===== config.mk =====
export PLATFORM = asap7
export DESIGN_NAME = pwm_envelope_gen_flat
export DESIGN_NICKNAME = d
export VERILOG_FILES = /design/src/rtl/pwm_envelope_gen_if.sv /design/src/rtl/pwm_envelope_gen.sv /design/src/flat_wrapper.sv
export SDC_FILE = /design/constraint.sdc
export NUM_CORES = 1
export LEC_CHECK = 0
export BUFFER_PORTS_ARGS = -buffer_cell BUFx4_ASAP7_75t_R
export CORE_ASPECT_RATIO = 0.6
export CORE_MARGIN = 2.5
export CORE_UTILIZATION = 35
export CORNER = BC
export DETAILED_ROUTE_END_ITERATION = 12
export PLACE_DENSITY = 0.53
export SYNTH_ARGS = -nofsm -noshare
export SYNTH_HDL_FRONTEND = slang
export SYNTH_SLANG_ARGS = --single-unit

===== constraint.sdc =====
# times in ps, capacitances in fF
create_clock -name sysclk -period 480 [get_ports sysclk]
set_input_delay 96 -clock sysclk [delete_from_list [all_inputs] [get_ports sysclk]]
set_output_delay 96 -clock sysclk [all_outputs]
set_load 1 [all_outputs]

===== src/rtl/pwm_envelope_gen_if.sv =====
// Control and output bundle of the PWM envelope generator. Parameter N_CH must
// match the N_CH of the attached pwm_envelope_gen instance.
interface pwm_envelope_gen_if #(
    parameter int N_CH = 4
);
    logic [N_CH-1:0]   enable;
    logic [2*N_CH-1:0] mode;
    logic [N_CH-1:0]   pulse;
    logic              frame_tick;
    logic              env_tick;

    modport master (
        output enable, mode,
        input  pulse, frame_tick, env_tick
    );

    modport slave (
        input  enable, mode,
        output pulse, frame_tick, env_tick
    );
endinterface


===== src/rtl/pwm_envelope_gen.sv =====
// Multi-channel PWM generator whose duty follows a square/ramp/triangle envelope.
// Define PWM_ENV_PHASE_EN to stagger the channel envelopes evenly in phase.
module pwm_envelope_gen #(
    parameter int CNT_W = 6,
    parameter int IDX_W = 6,
    parameter int N_CH  = 4
) (
    input logic               sysclk,
    input logic               rst_n,
    pwm_envelope_gen_if.slave bus
);
    typedef enum logic [1:0] {
        MODE_SQUARE = 2'b00,
        MODE_RAMP   = 2'b01,
        MODE_TRI    = 2'b10,
        MODE_OFF    = 2'b11
    } mode_e;

    localparam int EXT_W = (IDX_W > CNT_W) ? IDX_W : CNT_W;

    logic [CNT_W-1:0] r_cnt;
    logic [IDX_W-1:0] r_idx;
    logic [N_CH-1:0]  r_pulse;
    logic             r_frame_tick;
    logic             r_env_tick;
    mode_e            r_mode_q [N_CH];
    logic [CNT_W:0]   r_duty_q [N_CH];

    logic             w_wrap;
    logic [IDX_W-1:0] w_idx_next;
    logic [IDX_W-1:0] w_ch_idx [N_CH];
    logic [CNT_W:0]   w_duty   [N_CH];

    // Bring a v_w-bit index onto the CNT_W-bit duty scale: zero-fill on the
    // right when narrower, keep only the top CNT_W bits when wider.
    function automatic logic [CNT_W-1:0] scale(input logic [IDX_W-1:0] v, input int v_w);
        logic [EXT_W-1:0] ext;
        ext = EXT_W'(v);
        if (v_w >= CNT_W) ext = ext >> (v_w - CNT_W);
        else              ext = ext << (CNT_W - v_w);
        return ext[CNT_W-1:0];
    endfunction

    function automatic logic [CNT_W:0] duty_of(input mode_e m, input logic [IDX_W-1:0] ix);
        logic [IDX_W-1:0] t;
        t = ix[IDX_W-1] ? {1'b0, ~ix[IDX_W-2:0]} : {1'b0, ix[IDX_W-2:0]};
        case (m)
            MODE_SQUARE: duty_of = ix[IDX_W-1] ? '0 : {1'b1, {CNT_W{1'b0}}};
            MODE_RAMP:   duty_of = {1'b0, scale(ix, IDX_W)};
            MODE_TRI:    duty_of = {1'b0, scale(t, IDX_W - 1)};
            default:     duty_of = '0;
        endcase
    endfunction

    assign w_wrap     = &r_cnt;
    assign w_idx_next = r_idx + IDX_W'(1);

    // Duties are derived from the index the coming period will run at.
    for (genvar g = 0; g < N_CH; g++) begin : g_ch
`ifdef PWM_ENV_PHASE_EN
        assign w_ch_idx[g] = w_idx_next + IDX_W'((g * (1 << IDX_W)) / N_CH);
`else
        assign w_ch_idx[g] = w_idx_next;
`endif
        assign w_duty[g] = duty_of(mode_e'(bus.mode[2*g +: 2]), w_ch_idx[g]);
    end

    always_ff @(posedge sysclk or negedge rst_n) begin
        if (!rst_n) begin
            r_cnt        <= '0;
            r_idx        <= '0;
            r_pulse      <= '0;
            r_frame_tick <= 1'b0;
            r_env_tick   <= 1'b0;
            // NOTE: these per-channel arrays are ordinary flops, not RAM, so
            // they are cleared here; that is what silences the first period.
            for (int c = 0; c < N_CH; c++) begin
                r_mode_q[c] <= MODE_SQUARE;
                r_duty_q[c] <= '0;
            end
        end else begin
            // NOTE: non-blocking throughout so every register samples the
            // pre-edge r_cnt/r_idx regardless of statement order.
            r_cnt        <= r_cnt + CNT_W'(1);
            r_frame_tick <= w_wrap;
            r_env_tick   <= w_wrap & (&r_idx);
            if (w_wrap) begin
                r_idx <= w_idx_next;
                for (int c = 0; c < N_CH; c++) begin
                    r_mode_q[c] <= mode_e'(bus.mode[2*c +: 2]);
                    r_duty_q[c] <= w_duty[c];
                end
            end
            for (int c = 0; c < N_CH; c++) begin
                r_pulse[c] <= bus.enable[c] && (r_mode_q[c] != MODE_OFF) &&
                              ({1'b0, r_cnt} < r_duty_q[c]);
            end
        end
    end

    assign bus.pulse      = r_pulse;
    assign bus.frame_tick = r_frame_tick;
    assign bus.env_tick   = r_env_tick;
endmodule


===== src/flat_wrapper.sv =====
// flat-port wrapper written by rule: the top's interface ports become plain ports
module pwm_envelope_gen_flat 
#(
    parameter int CNT_W = 6,
    parameter int IDX_W = 6,
    parameter int N_CH  = 4
)
  (sysclk, rst_n, bus_enable, bus_mode, bus_pulse, bus_frame_tick, bus_env_tick);
  pwm_envelope_gen_if #(.N_CH(N_CH)) bus_i ();
  input logic sysclk;
  input logic rst_n;
  input wire logic [$bits(bus_i.enable)-1:0] bus_enable;
  input wire logic [$bits(bus_i.mode)-1:0] bus_mode;
  output wire logic [$bits(bus_i.pulse)-1:0] bus_pulse;
  output wire logic [$bits(bus_i.frame_tick)-1:0] bus_frame_tick;
  output wire logic [$bits(bus_i.env_tick)-1:0] bus_env_tick;
  assign bus_i.enable = bus_enable;
  assign bus_i.mode = bus_mode;
  assign bus_pulse = bus_i.pulse;
  assign bus_frame_tick = bus_i.frame_tick;
  assign bus_env_tick = bus_i.env_tick;
  pwm_envelope_gen #(.CNT_W(CNT_W), .IDX_W(IDX_W), .N_CH(N_CH)) u_core (.sysclk(sysclk), .rst_n(rst_n), .bus(bus_i));
endmodule

# [Word level (Yosys, flattened, before mapping)]
# Index checks and enable logic that the tools add are counted.
[totals] ff_bits=54 output_inout_bits=6 inputBits=14 wordCells=53
[classes] eq_ne=12 addsub=2 n_mux=6 n_bitwise=2 magnitude_cmp=4 reduce_logical=14
[ops] op="one-hot mux 7 bit (3 select lines)" n=4
[ops] op="< comparator 6 x 7 -> 1 bit" n=4
[ops] op="adder 6 x 1 -> 6 bit, second input constant" n=2
[ops] op="AND reduction 6 bit" n=2
[ops] op="equality test 2 x 1 -> 1 bit, second input constant" n=4
[ops] op="equality test 2 bit, second input constant" n=4
[ops] op="logical AND 1 bit" n=8
[ops] op="zero test 2 bit" n=4
[ops] op="!= test 2 bit, second input constant" n=4
[ops] op="two-way mux 7 bit" n=1
[ops] op="two-way mux 5 bit" n=1
[ops] op="NOT 5 bit" n=1
[ops] op="AND 1 bit" n=1

# [Depth between registers and ports, before layout]
# Gate-level depths: netlist (run 1).
[logic_depth] word_depth=4 ltp_mapped=8 depth_no_buf=5

# [Worst setup path after synthesis (run 1)]
# OpenSTA, ideal clock, no wires.
[synth_timing] path_type="register to register" start="reg u_core.r_cnt[0]" end="reg u_core.r_duty_q[0] in the netlist's numbering" period_less_slack_ps=200.2 path_stages_with_launch=9 t_required_ps=465.3 setup_time_ps=14.7 path_buffers=3 path_slack_ps=279.8 arrival_time_ps=185.6 cell_sequence="DFFASRHQNx1 -> BUFx3 -> OR4x1 -> OR3x1 -> BUFx6f -> INVx4 -> BUFx6f -> AND3x1 -> AO21x2"
[synth_via] elab_chain_len=1
[synth_lines] element="start, declared" line_no="pwm_envelope_gen.sv:21" rtl="logic [CNT_W-1:0] r_cnt;"
[synth_lines] element="start signal, assigned" line_no="pwm_envelope_gen.sv:84" rtl="r_cnt <= r_cnt + CNT_W'(1);"
[synth_lines] element="AND reduction 6 bit" line_no="pwm_envelope_gen.sv:55" rtl="assign w_wrap = &r_cnt;"
[synth_lines] element="end signal, assigned by index" line_no="pwm_envelope_gen.sv:91" rtl="r_duty_q[c] <= w_duty[c];"
[synth_lines] element="end, declared" line_no="pwm_envelope_gen.sv:27" rtl="logic [CNT_W:0] r_duty_q [N_CH];"
# Every way passes these cells.
# A chain may end at the register's enable or synchronous reset.

# [Final worst setup path (run 1)]
[layout_timing] start="reg u_core.r_cnt[0]" end="reg u_core.r_duty_q[9] in the netlist's numbering"
# Same word-level chain as after synthesis.

==> results_dict.tcl, run 1 <==
set metrics [dict create \
    crit_buf_inv 1 \
    initial_core_util 0.368 \
    ys_async_sr_fraction 1.00 \
    clockBufferDepth 2 \
    syn_inst 326 \
    ys_ff_latch 54 \
    cts.reportedPaths.clkPinSlew_ps 24 \
    die_w_microns 20.0 \
    setup-tns-final_ps 0 \
    clk_latency_ps 46 \
    outcome "complete, no violations" \
    rsz0062_at_grt "false" \
    antenna_left 0 \
    ioPinCount 20 \
    pre_cts_slack_ps 188 \
    period_needed_ps 300 \
    io_buffers 19 \
    setup_slack_ps 180 \
    finClkSkew_ps 3.50 \
    area_delta_synth_final_pct 11.3 \
    crit_path_end_kind "flip-flop" \
    slowest_delay_ps 73 \
    wl_m4_microns 114 \
    worstSetupPathType "flip-flop to flip-flop" \
    cap_violations 0 \
    wl_m3_microns 429 \
    synth_warnings 1 \
    p_leak_uw 0.0275 \
    cts_tree "done" \
    hold_path_class "flip-flop to flip-flop" \
    yosysTopAreaCell "DFFASRHQNx1" \
    cts_root_buf "BUFx4" \
    rows 32 \
    ys_types 35 \
    crit_arrival_ps 333 \
    crit_path_cell_trace "OR4x1 > OR3x1 > INVx4 > AND3x4 > AO221x2" \
    h-tree-depth 2 \
    cts_sinks 54 \
    layout-drive-gt1-share 0.287 \
    wl_m2_microns 536 \
    die-area_sq_um 281 \
    ys_top_cells_by_area "DFFASRHQNx1, AO21x1, AO221x1" \
    place.gp.congestion 0.562 \
    final_cell_mix "DFFASRHQNx1, TIEHIx1, INVx1, AO21x1, BUFx4" \
    crit_family "simple AND/OR/NAND/NOR gates" \
    cts_resized 0 \
    drtIter0Drc 131 \
    avgRoutedWirePerCell_microns 2.42 \
    max_slew_margin 0.558 \
    slew_violations 0 \
    holdBufCountCts 0 \
    grt_pass1_wl_microns 1630 \
    overflow 0 \
    core_area_sq_um 129 \
    firstDrtPassIters 4 \
    vias_per_cell 7.46 \
    hpwl_microns 793 \
    diodes 0 \
    slowest_stage "DFFASRHQNx1" \
    ir_worst_vdd_mv 1.45 \
    netlist.area_leader.share 0.431 \
    cts_buffers 5 \
    via_count 3365 \
    hold_violations 0 \
    worst_pin_slew_ps 142 \
    path_max_fanout 26 \
    cts_setup_buffers 0 \
    fillers 652 \
    startpoint_type "flip-flop" \
    grt_util_all_layers 0.0461 \
    grt_pass1_vias 2714 \
    max_freq_ghz 3.34 \
    required_ps 513 \
    die_h_microns 14.0 \
    drcViolationCount 0 \
    setup_viol 0 \
    powerDensity_nw_per_um2 4220 \
    grt_max_degree 55 \
    nNetsFinal 400 \
    synth_ff_type "DFFASRHQNx1" \
    ys_seq_area_frac 0.431 \
    routed_wl_microns 1090 \
    post-route-period-util 0.624 \
    postSynthAreaPerCell_sq_um 0.146 \
    synth_area_sq_um 47.5 \
    utilization 0.409 \
]
stage by stage:
step           std cells  power, uW  hold WS, ps  cell area, sq um
2_1_floorplan        379        121         28.8              49.8
3_3_place_gp         443        133         39.6              51.9
3_5_place_dp         443        133         40.2              51.9
4_1_cts              451        225         40.5              52.9
5_1_grt              451        231         41.5              52.9
6_report             451        223         40.5              52.9
synth_stat cells, types with 3 or more instances:
library cell and number:
AOI22x1 10, BUFx3 6, BUFx2 9, AO31x2 4, OAI21x1 10, NOR2x1 7
XNOR2x2 11, AND2x2 19, BUFx6f 3, AND3x1 6, OR4x1 6, OR3x1 10
DFFASRHQNx1 54, AO32x1 4, AO21x1 29, OA21x2 21, INVx1 45, OA22x2 3
OA211x2 14, NAND2x1 23, AO221x1 15
cell type report:
class / count / area (sq um) / share of cell area
Clock buffer: 5 / 0.510 / 0.00965
Clock inverter: 3 / 0.510 / 0.00965
Inverter: 46 / 2.06 / 0.0389
Multi-Input combinational cell: 205 / 23.1 / 0.437
Sequential cell: 54 / 20.5 / 0.387
Tap cell: 64 / 1.87 / 0.0353
Tie cell: 54 / 2.36 / 0.0447
Timing Repair Buffer: 20 / 2.03 / 0.0383
sequential cells by signal (all words and copies together), names as in the netlist:
| register | count |
|---|---|
| u_core.bus.env_tick | 1 |
| u_core.r_idx | 6 |
| u_core.bus.frame_tick | 1 |
| u_core.r_cnt | 6 |
| u_core.r_mode_q | 8 |
| u_core.bus.pulse | 4 |
| u_core.r_duty_q | 28 |
layer usage:
layer  up-vias  GRT usage  part of all wire
M7           -          0                 0
M6           0          0                 0
M1        1202          -                 -
M2        1955      0.135              0.49
M5           0    0.00576            0.0083
M3         195     0.0699              0.39
M4          13     0.0139              0.10
worst reg2reg max path: stages (launching register included):
cell         delay, ps
DFFASRHQNx1         73
OR4x1               41
OR3x1               63
INVx4               53
AND3x4              33
AO221x2             25
final timing paths:
check | from | slack [ps] | cells past startpoint | to
min | u_core.r_duty_q[1] | 40 | 1 | u_core.r_duty_q[1]
min in group asynchronous | rst_n | 58 | 1 | u_core.r_cnt[3]
max | u_core.r_cnt[0] | 180 | 5 | u_core.r_duty_q[9]
min reg2reg | u_core.r_duty_q[1] | 40 | 1 | u_core.r_duty_q[1]
max in group asynchronous | rst_n | 381 | 1 | u_core.r_idx[4]
max reg2reg | u_core.r_cnt[0] | 180 | 5 | u_core.r_duty_q[9]
report_power, final:
| group | switching [uW] | internal, uW |
|---|---|---|
| Combinational | 15.3 | 8.46 |
| Clock | 63.4 | 30.6 |
| Sequential | 0.211 | 105 |
cells by family after synthesis:
| group | share of synthesized area |
|---|---|
| adder cells (fa/ha/maj) | 0.00276 |
| AO/OA/AOI/OAI | 0.297 |
| AND/OR/NAND/NOR | 0.139 |
| other | 0.000921 |
| XOR/XNOR | 0.0476 |
| flip-flops | 0.431 |
| buffers and inverters | 0.0822 |
No activity file was read; power rests on OpenSTA's default activity.
==> run 2, diff against run 1 <==
Clock period 480 ps to 310 ps, I/O delays scaled along.
==> results_dict.tcl, run 2 (same netlist as run 1, synthesis figures left out) <==
set metrics [dict create \
    max_slew_margin 0.549 \
    hpwl_microns 797 \
    top_layer_used "M5" \
    die-area_sq_um 281 \
    place.gp.congestion 0.566 \
    cts_buffers 5 \
    ff2ff_path_depth 5 \
    final_cell_mix "DFFASRHQNx1, TIEHIx1, INVx1, AO21x1, BUFx4" \
    fin_area_sq_um 53.0 \
    slew_violations 0 \
    core_area_sq_um 129 \
    cts_tree "done" \
    cts_root_buf "BUFx4" \
    initial_core_util 0.368 \
    antenna_left 0 \
    cap_violations 0 \
    grt_max_degree 55 \
    overflow 0 \
    setup_viol 0 \
    worstSetupPathType "flip-flop to flip-flop" \
    die_h_microns 14.0 \
    diodes 0 \
    h-tree-depth 2 \
    clk_latency_ps 47 \
    postPlaceCellArea_sq_um 52.1 \
    ioPinCount 20 \
    top_regs "u_core.r_duty_q: 28 flops, u_core.r_mode_q: 8 flops" \
    wl_m2_microns 555 \
    crit_arrival_ps 309 \
    rows 32 \
    hold_violations 0 \
    die_w_microns 20.0 \
    vias_per_cell 7.25 \
    wl_m3_microns 436 \
    crit_path_end_kind "flip-flop" \
    cts_sinks 54 \
    ir_worst_vdd_mv 2.20 \
    via_count 3283 \
    powerDensity_nw_per_um2 6800 \
    io_buffers 19 \
    path_max_fanout 52 \
    p_leak_uw 0.0279 \
    max_freq_ghz 3.76 \
    cts.reportedPaths.clkPinSlew_ps 25 \
    cts_resized 0 \
    stdcell_count 453 \
    finClkSkew_ps 4.67 \
    rsz0062_at_grt "false" \
    grt_pass1_vias 2802 \
    drtIter0Drc 110 \
    total_power_uw 360 \
    layout-drive-gt1-share 0.290 \
    hold_path_class "primary input to async pin" \
    area_delta_synth_final_pct 11.5 \
    setup-tns-final_ps 0 \
    wl_m4_microns 95 \
    pre_cts_slack_ps 58.4 \
    post-route-period-util 0.858 \
    drcViolationCount 0 \
    dp_cells 445 \
    clockBufferDepth 2 \
    routed_wl_microns 1100 \
    firstDrtPassIters 4 \
    period_needed_ps 266 \
    nNetsFinal 402 \
    startpoint_type "flip-flop" \
    outcome "complete, no violations" \
    setup_slack_ps 43.9 \
    avgRoutedWirePerCell_microns 2.42 \
    cts_setup_buffers 0 \
    required_ps 353 \
    regMostFlops "u_core.r_duty_q" \
    largest_reg_flops 28 \
    worst_pin_slew_ps 144 \
    holdBufCountCts 0 \
    grt_util_all_layers 0.0468 \
    grt_pass1_wl_microns 1660 \
]
-- run 2: worst max-delay path, cell delays in order, from the launching register on --
cell	delay, ps
DFFASRHQNx1	69
OR4x1	38
OR3x1	31
BUFx3	41
AND2x2	34
AO221x2	25
-- run 2: power by group --
group / switching (uW) / internal (uW) / total [uW]
registers: 0.302 / 163 / 163
clock network: 92.3 / 67.8 / 160
logic: 23.5 / 13.1 / 36.6
total: 116 / 244 / 360
-- run 2: worst paths after layout --
kind / start / end / slack (ps)
min reg2reg: u_core.r_duty_q[1] / u_core.r_duty_q[1] / 39
max: u_core.r_cnt[1] / u_core.r_duty_q[9] / 44
min: rst_n / u_core.r_mode_q[1] / 28
max reg2reg: u_core.r_cnt[1] / u_core.r_duty_q[9] / 44
max in group asynchronous: rst_n / u_core.r_duty_q[3] / 254
min in group sysclk: bus_mode[6] / u_core.r_mode_q[0] / 34
-- run 2: stage by stage --
| step | util | hold WS, ps |
|---|---|---|
| 3_5_place_dp | 0.403 | 39.0 |
| 4_1_cts | 0.410 | 33.0 |
| 2_1_floorplan | - | 28.8 |
| 6_report | 0.410 | 27.8 |
| 3_3_place_gp | 0.403 | 39.9 |
| 5_1_grt | 0.410 | 31.3 |
-- run 2: area by class of cell --
class	instances	area, sq um
Clock buffer	7	0.816
Timing Repair Buffer	22	2.20
Inverter	46	2.06
Clock inverter	1	0.102
Multi-Input combinational cell	205	23.1
Tie cell	54	2.36
Sequential cell	54	20.5
Tap cell	64	1.87
Fill cell	675	76.3
-- run 2: metal layers --
layer / GRT usage / up-vias
M1: - / 1206
M2: 0.133 / 1899
M3: 0.0725 / 166
M4: 0.0157 / 12
M5: 0.00663 / 0
M6: 0 / 0
M7: 0 / -
==> run 3, diff against run 2 <==
Settings changed: REMOVE_ABC_BUFFERS set to 1.
==> results_dict.tcl, run 3 (same netlist as run 1, synthesis figures left out) <==
set metrics [dict create \
    cts_sinks 54 \
    worst_pin_slew_ps 108 \
    postPlaceCellArea_sq_um 52.4 \
    cts.reportedPaths.clkPinSlew_ps 22 \
    ir_worst_vdd_mv 2.39 \
    cts_root_buf "BUFx4" \
    crit_path_cell_trace "OR4x1 > OR3x1 > BUFx3 > OR4x1 > OAI21x1" \
    nNetsFinal 406 \
    die_w_microns 20.0 \
    area_delta_synth_final_pct 12.4 \
    rsz0062_at_grt "false" \
    crit_family "simple AND/OR/NAND/NOR gates" \
    worstSetupPathType "flip-flop to flip-flop" \
    overflow 0 \
    slowest_stage "DFFASRHQNx1" \
    clk_latency_ps 46 \
    post-route-period-util 0.769 \
    via_count 3338 \
    core_area_sq_um 129 \
    utilization 0.413 \
    fillers 649 \
    h-tree-depth 2 \
    cp.depth 5 \
    grt_pass1_wl_microns 1610 \
    finClkSkew_ps 4.67 \
    drcViolationCount 0 \
    vias_per_cell 7.30 \
    drtIter0Drc 94 \
    routed_wl_microns 1060 \
    firstDrtPassIters 5 \
    grt_max_degree 55 \
    setup_viol 0 \
    setup-tns-final_ps 0 \
    outcome "complete, no violations" \
    powerDensity_nw_per_um2 6760 \
    die_h_microns 14.0 \
    slew_violations 0 \
    cap_violations 0 \
    crit_buf_inv 1 \
    hold_path_class "primary input to async pin" \
    top_regs "u_core.r_duty_q: 28 flops, u_core.r_mode_q: 8 flops" \
    final_cell_mix "DFFASRHQNx1, TIEHIx1, INVx1, AO21x1, BUFx4" \
    grt_util_all_layers 0.0448 \
    ioPinCount 20 \
    hold_violations 0 \
    wl_m2_microns 487 \
    diodes 0 \
    holdBufCountCts 0 \
    fin_area_sq_um 53.4 \
    startpoint_type "flip-flop" \
    die-area_sq_um 281 \
    hpwl_microns 752 \
    path_max_fanout 28 \
    setup_slack_ps 71.6 \
    wl_m3_microns 450 \
    place.gp.congestion 0.567 \
    cts_setup_buffers 0 \
    rows 32 \
    pre_cts_slack_ps 78.4 \
    clockBufferDepth 2 \
    dp_cells 449 \
    crit_path_frequent_cell "OR4x1" \
    crit_path_end_kind "flip-flop" \
    stdcell_count 457 \
    layout-drive-gt1-share 0.298 \
    max_freq_ghz 4.19 \
    wl_m4_microns 108 \
    cts_tree "done" \
    p_leak_uw 0.0286 \
    grt_pass1_vias 2826 \
    required_ps 343 \
    avgRoutedWirePerCell_microns 2.31 \
    initial_core_util 0.368 \
    cts_buffers 5 \
    cts_resized 0 \
    period_needed_ps 238 \
    antenna_left 0 \
    ff2ff_path_depth 5 \
    largest_reg_flops 28 \
    regMostFlops "u_core.r_duty_q" \
    crit_arrival_ps 272 \
    io_buffers 19 \
    slowest_delay_ps 66 \
    max_slew_margin 0.662 \
]
-- run 3: changes by cell type in the layout (fill, tap and decap cells not counted) --
| cell | change |
|---|---|
| BUFx3 | +4 |
| BUFx8 | +1 |
| INVx5 | -1 |
-- run 3: through the flow --
step	total power [uW]	hold WS, ps
finish	361	32.1
global placement	204	38.5
detailed placement	204	39.2
global route	374	32.5
CTS	366	34.4
floorplan	188	36.6
-- run 3: where the power goes --
group          leakage, uW  internal, uW  total, uW  switching [uW]
Clock             0.000805          79.3        162            82.8
Combinational       0.0220          13.1       35.5            22.4
Sequential         0.00580           163        163           0.285
-- run 3: layout make-up --
cell class / count / area [sq um] / share of cell area
Clock buffer: 8 / 0.991 / 0.0186
Timing Repair Buffer: 26 / 2.55 / 0.0478
Multi-Input combinational cell: 205 / 23.1 / 0.433
Tap cell: 64 / 1.87 / 0.0350
Sequential cell: 54 / 20.5 / 0.383
Tie cell: 54 / 2.36 / 0.0442
Inverter: 46 / 2.06 / 0.0385
-- run 3: path summary, 6_finish.rpt --
kind | from | endpoint | slack (ps)
max in group asynchronous | rst_n | u_core.r_idx[0] | 251
hold reg to reg | u_core.r_duty_q[1] | u_core.r_duty_q[1] | 40
setup / recovery | u_core.r_cnt[2] | u_core.r_duty_q[20] | 72
setup reg to reg | u_core.r_cnt[2] | u_core.r_duty_q[20] | 72
min in group sysclk | bus_mode[6] | u_core.r_duty_q[6] | 34
hold / removal | rst_n | u_core.r_mode_q[7] | 32
-- run 3: routing by layer --
metal,part of all wire,track usage,up-vias
M1,-,-,1213
M6,0,0,0
M3,0.43,0.0759,197
M5,0.0095,0.00562,0
M2,0.46,0.121,1917
M4,0.10,0.0146,11
M7,0,0,-
